$ cat config.mk
export PLATFORM = asap7
export DESIGN_NAME = seq_detector
export DESIGN_NICKNAME = d
export VERILOG_FILES = /design/src/rtl/seq_detector.sv
export SDC_FILE = /design/constraint.sdc
export NUM_CORES = 1
export LEC_CHECK = 0
export ABC_AREA = 0
export CORE_AREA = 2 2 6.1 6.3
export CORNER = BC
export CTS_BUF_LIST = BUFx4_ASAP7_75t_R BUFx8_ASAP7_75t_R
export CTS_CLUSTER_SIZE = 14
export DETAILED_ROUTE_END_ITERATION = 10
export DIE_AREA = 0 0 8.1 8.3
export DONT_BUFFER_PORTS = 1
export GPL_ROUTABILITY_DRIVEN = 0
export PLACE_DENSITY = 0.71
export SLEW_MARGIN = 40
export SYNTH_ARGS = -nofsm -noshare
export SYNTH_HDL_FRONTEND = slang
export SYNTH_SLANG_ARGS = --single-unit
$ cat constraint.sdc
# times in ps, capacitances in fF
create_clock -name clk -period 130 [get_ports clk]
set_clock_uncertainty 5 [all_clocks]
set_input_delay 26 -clock clk [delete_from_list [all_inputs] [get_ports clk]]
set_output_delay 26 -clock clk [all_outputs]
set_load 1 [all_outputs]
$ cat src/rtl/seq_detector.sv
// seq_detector: serial pattern matcher with overlap/non-overlap modes; SEQ_DETECTOR_COUNT_EN adds a saturating match counter
module seq_detector #(
    parameter int WIDTH = 4,
    parameter int CNT_W = 8,
    localparam int SW = $clog2(WIDTH + 1)
) (
    input  logic             clk,
    input  logic             rst_b,
    input  logic             en,
    input  logic             x,
    input  logic [WIDTH-1:0] pattern,
    input  logic             ld,
    input  logic             overlap,
    input  logic             clear,
    output logic             match,
    output logic [SW-1:0]    state
`ifdef SEQ_DETECTOR_COUNT_EN
    ,
    output logic [CNT_W-1:0] count
`endif
);
    localparam logic [SW-1:0] FULL = SW'(WIDTH);
    logic [WIDTH-1:0] pat_q, hist, hist_n;
    logic [SW-1:0]    fill, fill_n;
    logic             hit;
    always_comb begin
        hist_n = {hist[WIDTH-2:0], x};
        fill_n = (fill == FULL) ? fill : fill + SW'(1);
        hit    = (hist_n == pat_q) && (fill_n == FULL);
    end
    always_ff @(posedge clk or negedge rst_b) begin
        if (!rst_b) begin
            pat_q <= '0;
            hist  <= '0;
            fill  <= '0;
            match <= 1'b0;
        end else if (clear) begin
            hist  <= '0;
            fill  <= '0;
            match <= 1'b0;
        end else if (ld) begin
            pat_q <= pattern;
            hist  <= '0;
            fill  <= '0;
            match <= 1'b0;
        end else if (en) begin
            hist  <= hist_n;
            fill  <= (hit && !overlap) ? '0 : fill_n;
            match <= hit;
        end else begin
            match <= 1'b0;
        end
    end
    assign state = fill;
`ifdef SEQ_DETECTOR_COUNT_EN
    always_ff @(posedge clk or negedge rst_b) begin
        if (!rst_b)
            count <= '0;
        else if (clear)
            count <= '0;
        else if (!ld && en && hit && !(&count))
            count <= count + CNT_W'(1);
    end
`endif
endmodule
# Word-level counts from Yosys, hierarchy flattened
# Cells that the tools add are included.
# word_totals
output_inout_bits	4
elab_cells	25
regBits	11
# classes
eq_ne	3
bitwise_logic	1
n_addsub	1
reduce_logical	5
n_mux	11
# ops
cell	count
3-bit two-way mux	8
3-bit equality test (second input constant)	2
4-bit equality test	1
3-bit by 1-bit adder with 3-bit output (second input constant)	1
1-bit two-way mux	3
3-bit nonzero test	1
1-bit logical AND	2
2-bit AND reduction	1
1-bit zero test	1
1-bit inverter	1

# Logic depth before layout (Yosys ltp)
# Gate-level depths: netlist of run 1.
# logic_depth
depth_word	9
mapped_depth	4

# Worst setup path after synthesis of run 1
# OpenSTA, ideal clock, no wires.
# synth_path
path_kind	reg2reg
start	register hist[0]
end	register match
arrival_time_ps	125.8
period_less_slack_ps	145.6
stages_incl_launch_ff	5
setup_ps	14.8
slack_ps	-15.6
path_cell_list	DFFASRHQNx1 -> XNOR2x1 -> AND4x1 -> OA21x2 -> AND3x2
# synth_via
elab_chain_len	5
# synth_rtl
element	line	text
start, declared	23	logic [WIDTH-1:0] pat_q, hist, hist_n;
start signal, assigned	47	hist <= hist_n;
4-bit equality test	29	hit = (hist_n == pat_q) && (fill_n == FULL);
1-bit logical AND	29	
1-bit two-way mux	46	end else if (en) begin
1-bit two-way mux	41	end else if (ld) begin
1-bit two-way mux	37	end else if (clear) begin
end signal, assigned	49	match <= hit;
end, declared	15	output logic match,
# No other way between the ends.
# A chain may end at the register's enable or synchronous reset.

# Worst setup path in the final report of run 1
# Ends and elaborated chain as after synthesis.

==> impl_results.md, run 1 <==
* Status: finished with violations
* Seq/Total Area, Yosys at 0.497
* IO buf count at 0
* Clock tree buffer depth at 2
* F_max at 6890 MHz
* Vias in the first global route at 701
* TritonRoute pass-1 iters at 2
* Routed len/inst at 1.50 um
* Tot Pwr at 0.000291 W
* RSZ-0062 raised after global routing: true
* Die width at 8.10 um
* Clock slew at reported path FFs at 12 ps
* Fin crit period at 145 ps
* Setup Crit Path Kind: flop to flop
* Ys Warns at 1
* Delay-heaviest family, CP: flip-flops
* # setup viols final at 5
* Crit end category: flop
* Placed Cells at 105
* Number of synthesized register bits at 11
* Initial DRC Count at 16
* Via count at 690
* M2 usage at 0.0667
* CORE AREA at 16.2 um2
* Clock tree sinks at 11
* Vias/cell at 5.35
* Ys async rst share at 1.00
* Ys flop type: DFFASRHQNx1
* Netlist Area Pre-Place at 8.38 um2
* CTS tree: done
* Synth top area share at 0.497
* Multi-input logic area at 3.78 um2
* Fraction of layout cells with a size suffix above 1 at 0.485
* Fillcell total at 73
* Htree depth at 1
* M3 Track Usage GR at 0.0785
* Sequential cell area at 4.17 um2
* Antenna Nets Post-Route at 0
* DRC viols at 0
* Crit share post-route at 1.12
* Global route overflow at 0
* # rows at 15
* CP startpoint kind: flop
* HPWL after detailed placement at 132 um
* Die span in y at 8.30 um
* Synth top area cells: DFFASRHQNx1 (50%), NOR2x1 (6.3%), XNOR2x1 (6.3%)
* Dominant cell type by area after synthesis: DFFASRHQNx1
* Pleak at 6.63 nW
* Post-synth top cells: DFFASRHQNx1 (11), NOR2x1 (6), INVx1 (5)
* Ports at 15
* CP required at 149 ps
* Worst hold margin at 1.19 ps
* Starting Density at 0.518
* Slew headroom at 0.876
* Failing checks: setup timing
* Power Dens Cells at 23100 nW/um2
* CP arrival at 164 ps
* Area delta synth->final at 50.6%
* CP cell instances: XNOR2x1, AND4x1, OA21x2, AND3x2
* First-pass GRT wire length at 322 um
* Pins Over Slew Limit at 0
* Hold crit path type: primary input to flop
* Grt peak-use layer: M3
* Clock Root Buffer: BUFx4
* Post-synthesis cell type count at 19
* Total track usage at 0.0392
* Worst skew pair latency at 36 ps
* Area of the die at 67.2 um2
* Worst-Margin Slew at 39.7 ps
* Diode count at 0
* Worst-path maximum fanout at 2
* Final Instance Count excl. Fillers at 129
* WP buf/inv at 0
* Final worst setup slack at -15.2 ps
* Syn Area/Cell at 0.155 um2
* Final Hold Violating Endpoints at 0
* Max-cap violations at 0
* Peak VDD IR at 8.04 mV
* Grt M4 use at 0.0270
* Largest net degree at the start of global routing at 12
* Top-count cell post-synth: DFFASRHQNx1
* Routed wire length at 193 um
* Layout Nets at 111
* Delay of the slowest critical-path stage at 47 ps
* Cts bufs inserted at 3
* Critical path's slowest cell: DFFASRHQNx1
* Synth Instances at 54
logic make-up (layout without fill, tap and decap cells):
group	count (synthesis)	in the layout	synth area share
AO/OA/AOI/OAI	13	13	0.169
XOR/XNOR	5	5	0.103
buffers and inverters	8	43	0.0470
flip-flops	11	11	0.497
other	1	11	0.00522
AND/OR/NAND/NOR	16	16	0.179
worst paths after layout:
kind / start / to / slack (ps) / cells after the start
min reg2reg: hist[1]$_DFFE_PN0P_ / hist[2]$_DFFE_PN0P_ / 56 / 2
min: en / hist[1]$_DFFE_PN0P_ / 1 / 2
max reg2reg: hist[0]$_DFFE_PN0P_ / match$_DFF_PN0_ / -15 / 4
max: hist[0]$_DFFE_PN0P_ / match$_DFF_PN0_ / -15 / 4
max in group asynchronous: rst_b / pat_q[2]$_DFFE_PN0P_ / 101 / 3
min in group asynchronous: rst_b / match$_DFF_PN0_ / 8 / 3
layout by cell type (no fill, tap or decap):
cell type    instances
OA21x2               3
AND3x2               1
AND4x1               1
AND2x2               1
BUFx3               13
TIEHIx1             11
XNOR2x2              1
AOI21x1              1
BUFx2               17
BUFx4                4
BUFx6f               1
AO21x1               4
AND3x1               3
NAND2x1              3
DFFASRHQNx1         11
XOR2x1               1
OA211x2              4
AOI211x1             1
NOR2x1               6
INVx2                3
NOR3x1               1
XNOR2x1              3
INVx1                5
area by class of cell:
type                    instances  share of cell area
clock buffers                   4              0.0323
inverters                       8              0.0312
multi-input cells              34               0.299
flip-flops and latches         11               0.330
well taps                      30              0.0693
tie cells                      11              0.0381
repair buffers                 31               0.200
metal layers:
layer  wire length [um]  up-vias
M1                    -      248
M2                   60      379
M3                   95       47
M4                   24       16
M5                   12        0
M6                    0        0
M7                    0        -
sequential cells by signal (all words and copies together) (netlist names):
| signal | cells |
|---|---|
| match | 1 |
| pat_q | 4 |
| state | 3 |
| hist | 3 |
what timing repair did:
item / 4_1_cts / 5_1_grt
hold buffers: 17 / 0
setup buffers: 3 / 0
pin swaps: 2 / 1
resized for setup: 2 / 0
endpoints found under the hold margin: 20 / 0
setup endpoints to repair: 5 / 5
metrics by stage:
stage | TNS, ps | setup WS (ps) | area, um2 | utilization
final | -54.9 | -15.2 | 12.6 | 0.780
after global routing | -70.0 | -18.7 | 12.6 | 0.780
after CTS | -49.5 | -14.2 | 12.6 | 0.780
after detailed placement | -24.5 | -13.1 | 10.7 | 0.659
after global placement | -21.2 | -12.1 | 10.7 | 0.659
after floorplan | -15.9 | -15.6 | 8.82 | -
where the power goes:
group | switching (W) | leakage (nW) | total [W] | internal (W)
registers | 0.00000766 | 1.17 | 0.000102 | 0.0000942
clock network | 0.0000440 | 0.304 | 0.000117 | 0.0000730
logic | 0.0000291 | 5.15 | 0.0000723 | 0.0000432
Note: power is estimated with default switching activity, not from simulation.
==> run 2, diff against run 1 <==
==> constraint.sdc (replaced) <==
# times in ps, capacitances in fF
create_clock -name clk -period 130 [get_ports clk]
set_clock_uncertainty 5 [all_clocks]
set_input_delay 26 -clock clk [delete_from_list [all_inputs] [get_ports clk]]
set_output_delay 26 -clock clk [all_outputs]
set_load 2 [all_outputs]
==> impl_results.md, run 2 (synthesis gave the netlist of run 1 again) <==
* Area delta synth->final at 51.1%
* Hold crit path type: primary input to flop
* CP startpoint kind: flop
* Clock tree sinks at 11 (unchanged)
* Die width at 8.10 um (unchanged)
* Setup Crit Path Kind: flop to flop
* Initial DRC Count at 6 (-10)
* DRC viols at 0 (unchanged)
* Clock Root Buffer: BUFx4
* Clock slew at reported path FFs at 12 ps (about the same)
* Final Hold Violating Endpoints at 0 (unchanged)
* Vias in the first global route at 591 (-16%)
* RSZ-0062 raised after global routing: true
* Diode count at 0 (unchanged)
* Routed len/inst at 1.35 um (-9.8%)
* Delay-heaviest family, CP: flip-flops
* Critical path's slowest cell: DFFASRHQNx1
* HPWL after detailed placement at 117 um (-11%)
* Reg2reg path depth at 4 (unchanged)
* Status: finished with violations
* Top reg by flops: pat_q
* Fin crit period at 147 ps (+1.36 ps)
* Logic pwr share at 0.253 (+0.005)
* Pins Over Slew Limit at 0 (unchanged)
* Fraction of layout cells with a size suffix above 1 at 0.495 (+0.0101)
* Worst-Margin Slew at 37.9 ps (-1.78 ps)
* Final worst setup slack at -16.6 ps (-1.36 ps)
* Cts bufs inserted at 3 (unchanged)
* Worst hold margin at 0.200 ps (-0.992 ps)
* Sw frac at 0.272 (-0.00566)
* Pleak at 6.71 nW (+1.3%)
* F_max at 6820 MHz (-0.93%)
* Clock network power share at 0.397 (-0.005)
* TritonRoute pass-1 iters at 4 (+2)
* Antenna Nets Post-Route at 0 (unchanged)
* CORE AREA at 16.2 um2 (unchanged)
* Ports at 15 (unchanged)
* Crit end category: flop
* CP arrival at 164 ps (about the same)
* Via count at 638 (-7.5%)
* Area of the die at 67.2 um2 (unchanged)
* CP required at 147 ps (about the same)
* Slew headroom at 0.881 (+0.00558)
* Delay of the slowest critical-path stage at 48 ps (about the same)
* Total track usage at 0.0328 (-0.00639)
* Internal power at 0.000212 W (+0.81%)
* Crit share post-route at 1.13 (+0.0105)
* Clock tree buffer depth at 2 (unchanged)
* First-pass GRT wire length at 273 um (-15%)
* Worst-path maximum fanout at 2 (unchanged)
* IO buf count at 0 (unchanged)
* Most frequent cells in the layout: BUFx2 (15), BUFx3 (15), DFFASRHQNx1 (11), TIEHIx1 (11), NOR2x1 (6)
* Vias/cell at 4.95 (-7.5%)
* WP buf/inv at 0 (unchanged)
* Power Dens Cells at 23000 nW/um2 (-0.32%)
* Die span in y at 8.30 um (unchanged)
* Worst skew pair latency at 35 ps (about the same)
* Fillcell total at 73 (unchanged)
* Net Sw Power at 0.0000791 W (-2.0%)
* Hold path cells at 2 (unchanged)
* Worst path depth at 4 (unchanged)
* Failing checks: setup timing
* Starting Density at 0.518 (unchanged)
* Layout Nets at 111 (unchanged)
* Multi-input logic area at 3.79 um2 (+0.39%)
* Seq pwr share at 0.350 (about the same)
* # rows at 15 (unchanged)
* Largest register FFs at 4 (unchanged)
* Routed wire length at 174 um (-9.8%)
* # setup viols final at 5 (unchanged)
* Sequential cell area at 4.17 um2 (unchanged)
* Peak VDD IR at 6.94 mV (-14%)
* Max-cap violations at 0 (unchanged)
* CTS tree: done
* Setup tns final at -65.5 ps (-10.6 ps)
* Register-to-Register Setup Slack at -17 ps (about the same)
* Largest net degree at the start of global routing at 12 (unchanged)
* Htree depth at 1 (unchanged)
* Global route overflow at 0 (unchanged)
* CP cell instances: XNOR2x1, AND4x1, OA21x2, AND3x2
[run 2: cell types whose count changed in the layout (fill, tap and decap cells not counted)]
cell / change
AND3x1: -1
AND3x2: +1
BUFx2: -2
BUFx3: +2
[run 2: path summary, 6_finish.rpt]
path,start,endpoint
max,hist[2]$_DFFE_PN0P_,match$_DFF_PN0_
min,ld,state[0]$_DFFE_PN0P_
max reg2reg,hist[2]$_DFFE_PN0P_,match$_DFF_PN0_
min reg2reg,hist[1]$_DFFE_PN0P_,hist[1]$_DFFE_PN0P_
max in group asynchronous,rst_b,pat_q[1]$_DFFE_PN0P_
min in group asynchronous,rst_b,pat_q[3]$_DFFE_PN0P_
[run 2: area by class of cell]
| class | count | area share |
|---|---|---|
| clock buffer | 4 | 0.0322 |
| tap | 30 | 0.0690 |
| sequential | 11 | 0.329 |
| multi-input combinational | 34 | 0.299 |
| inverter | 8 | 0.0311 |
| timing repair buffer | 31 | 0.201 |
| tie | 11 | 0.0380 |
[run 2: metal layers]
| metal | GRT usage | up-vias | wire length [um] |
|---|---|---|---|
| M1 | - | 249 | - |
| M2 | 0.0614 | 346 | 55 |
| M3 | 0.0636 | 33 | 90 |
| M4 | 0.0192 | 10 | 16 |
| M5 | 0.0168 | 0 | 11 |
| M6 | 0 | 0 | 0 |
| M7 | 0 | - | 0 |
[run 2: per-stage QoR]
step | utilization | setup WS [ps] | cells | power (W) | cell area [um2]
global placement | 0.654 | -12.2 | 104 | 0.000155 | 10.6
floorplan | - | -15.6 | 64 | 0.000141 | 8.84
CTS | 0.761 | -16.6 | 125 | 0.000288 | 12.3
global route | 0.783 | -18.3 | 129 | 0.000299 | 12.7
finish | 0.783 | -16.6 | 129 | 0.000291 | 12.7
detailed placement | 0.654 | -13.6 | 104 | 0.000155 | 10.6
[run 2: timing repair]
item	CTS	global route
hold endpoints to repair	20	0
hold buffers	15	0
setup endpoints to repair	5	5
setup buffers	2	4
resized for setup	2	0
pin swaps	3	1
[run 2: worst register-to-register path: cells and delay by family, from the launching register on]
family / cells / stage delay [ps]
and+or+nand+nor: 2 / 42
xor gates and xnor gates: 1 / 21
DFF: 1 / 48
AOI/OAI and AO/OA: 1 / 18
[run 2: power by group through the flow]
stage / clock network [W] / registers [W] / logic [W]
2_1_floorplan: 0 / 0.000105 / 0.0000362
3_3_place_gp: 0 / 0.000104 / 0.0000509
3_5_place_dp: 0 / 0.000104 / 0.0000510
4_1_cts: 0.000116 / 0.000102 / 0.0000692
5_1_grt: 0.000120 / 0.000102 / 0.0000767
6_report: 0.000116 / 0.000102 / 0.0000736
==> run 3, diff against run 2 <==
--- a/config.mk
+++ b/config.mk
@@ -15,6 +15,7 @@
 export DONT_BUFFER_PORTS = 1
 export GPL_ROUTABILITY_DRIVEN = 0
 export PLACE_DENSITY = 0.71
+export REMOVE_ABC_BUFFERS = 1
 export SLEW_MARGIN = 40
 export SYNTH_ARGS = -nofsm -noshare
 export SYNTH_HDL_FRONTEND = slang
==> impl_results.md, run 3 (synthesis gave the netlist of run 1 again) <==
* CTS tree: done
* Reg2Reg Launch Point: pat_q[2]$_DFFE_PN0P_
* Worst-Margin Slew at 39.1 ps (+1.21 ps)
* WL M3 at 96 um (+6.7%)
* Antenna Nets Post-Route at 0 (unchanged)
* # setup viols final at 6 (+1)
* RSZ-0062 raised after global routing: true
* Top reg by flops: pat_q
* F_max at 6710 MHz (-1.7%)
* Crit end category: output port
* Clock slew at reported path FFs at 12 ps (about the same)
* DRC viols at 0 (unchanged)
* Final Hold Violating Endpoints at 0 (unchanged)
* Vias/cell at 5.05 (+2.0%)
* Slew headroom at 0.878 (-0.00378)
* Worst-path maximum fanout at 4 (+2)
* TritonRoute pass-1 iters at 2 (-2)
* Hold path start: ld
* Htree depth at 1 (unchanged)
* Crit share post-route at 1.15 (+0.0195)
* CP Launch Point: state[0]$_DFFE_PN0P_
* Hold path cells at 2 (unchanged)
* Starting Density at 0.518 (unchanged)
* CORE AREA at 16.2 um2 (unchanged)
* Initial DRC Count at 14 (+8)
* Dpl ws at -12.3 ps (+1.22 ps)
* Hold endpoint: state[0]$_DFFE_PN0P_
* M4 routed WL at 20 um (+25%)
* Fillcell total at 63 (-14%)
* Power Dens Cells at 22600 nW/um2 (-1.8%)
* FF-to-FF End: match$_DFF_PN0_
* Global route overflow at 0 (unchanged)
* Ports at 15 (unchanged)
* Layout Nets at 114 (+2.7%)
* Peak VDD IR at 7.64 mV (+10%)
* Setup tns final at -68.3 ps (-2.78 ps)
* Pleak at 7.19 nW (+7.1%)
* HPWL after detailed placement at 126 um (+7.7%)
* Tot Pwr at 0.000296 W (+1.5%)
* Total track usage at 0.0345 (+0.00177)
* Status: finished with violations
* IO buf count at 0 (unchanged)
* Failing checks: setup timing
* Largest net degree at the start of global routing at 12 (unchanged)
* CP startpoint kind: flop
* Sequential cell area at 4.17 um2 (unchanged)
* # rows at 15 (unchanged)
* Area delta synth->final at 56.2%
* Die span in y at 8.30 um (unchanged)
* Leading cell type in the layout, fill and taps excluded: BUFx3
* WL M2 at 57 um (+3.6%)
* Clock tree sinks at 11 (unchanged)
* Pins Over Slew Limit at 0 (unchanged)
* CP arrival at 118 ps (-46 ps)
* Placed Cells at 105 (+0.96%)
* Die width at 8.10 um (unchanged)
* Clock tree buffer depth at 2 (unchanged)
* Setup Crit Path Kind: flop to output port
* Clock Root Buffer: BUFx4
* Via count at 666 (+4.4%)
* Hold crit path type: primary input to flop
* Fin crit period at 149 ps (+2.53 ps)
* Largest register FFs at 4 (unchanged)
* Final Instance Count excl. Fillers at 132 (+2.3%)
* First-pass GRT wire length at 290 um (+6.2%)
* Worst skew pair latency at 36 ps (about the same)
* Area of the die at 67.2 um2 (unchanged)
* Fraction of layout cells with a size suffix above 1 at 0.510 (+0.0149)
* Most frequent cells in the layout: BUFx3 (17), BUFx2 (15), DFFASRHQNx1 (11), TIEHIx1 (11), NOR2x1 (6)
* Vias in the first global route at 645 (+9.1%)
* Multi-input logic area at 3.89 um2 (+2.7%)
* Routed len/inst at 1.39 um (+3.3%)
* CP required at 99 ps (-48 ps)
* Register-to-Register Setup Slack at -15 ps (+2 ps)
* Reg2reg path depth at 4 (unchanged)
* Final worst setup slack at -19.1 ps (-2.53 ps)
* Routed wire length at 184 um (+5.7%)
* Cts bufs inserted at 3 (unchanged)
* Diode count at 0 (unchanged)
* Max-cap violations at 0 (unchanged)
[run 3: changes by cell type in the layout (fill, tap and decap cells not counted)]
cell,previous run,this run
BUFx3,15,17
AND3x2,2,1
AND3x4,0,1
BUFx6f,1,2
[run 3: layout make-up]
cell class | instances | area share
clock buffer | 4 | 0.0312
sequential | 11 | 0.318
multi-input combinational | 34 | 0.297
tie | 11 | 0.0367
inverter | 8 | 0.0301
tap | 30 | 0.0668
timing repair buffer | 34 | 0.219
[run 3: worst max-delay path: stages (launching register included)]
cell         delay (ps)
DFFASRHQNx1          53
INVx2                13
BUFx3                16
[run 3: worst max path at each step]
stage | end | slack (ps) | depth (start not counted)
after floorplan | match$_DFF_PN0_ | -16 | 4
after detailed placement | match$_DFF_PN0_ | -12 | 4
after CTS | state[0] | -23 | 2
after global placement | match$_DFF_PN0_ | -12 | 4
after global routing | state[0] | -22 | 2
final | state[0] | -19 | 2
[run 3: repair_timing]
action | in CTS | in global routing
hold endpoints to repair | 20 | 0
setup buffers | 4 | 4
endpoints found under the setup margin | 5 | 6
pin swaps | 0 | 4
gates resized for setup | 2 | 3
hold buffers | 15 | 0
[run 3: metal layers]
layer | vias up | share of wire | global-route usage
M5 | 0 | 0.043 | 0.0149
M7 | - | 0 | 0
M6 | 0 | 0 | 0
M1 | 255 | - | -
M2 | 365 | 0.31 | 0.0587
M3 | 36 | 0.52 | 0.0747
M4 | 10 | 0.11 | 0.0198
[run 3: report_power, final]
part / internal (W) / switching (W) / total, W
logic: 0.0000474 / 0.0000297 / 0.0000771
clock network: 0.0000730 / 0.0000433 / 0.000116
registers: 0.0000942 / 0.00000791 / 0.000102
total: 0.000215 / 0.0000810 / 0.000296
[run 3: through the flow]
stage	instance area (um2)	utilization	hold WS [ps]
after CTS	12.6	0.777	0.387
after detailed placement	10.7	0.659	4.41
after global placement	10.7	0.659	4.39
after global routing	13.1	0.809	1.23
after floorplan	8.82	-	4.10
final	13.1	0.809	0.828
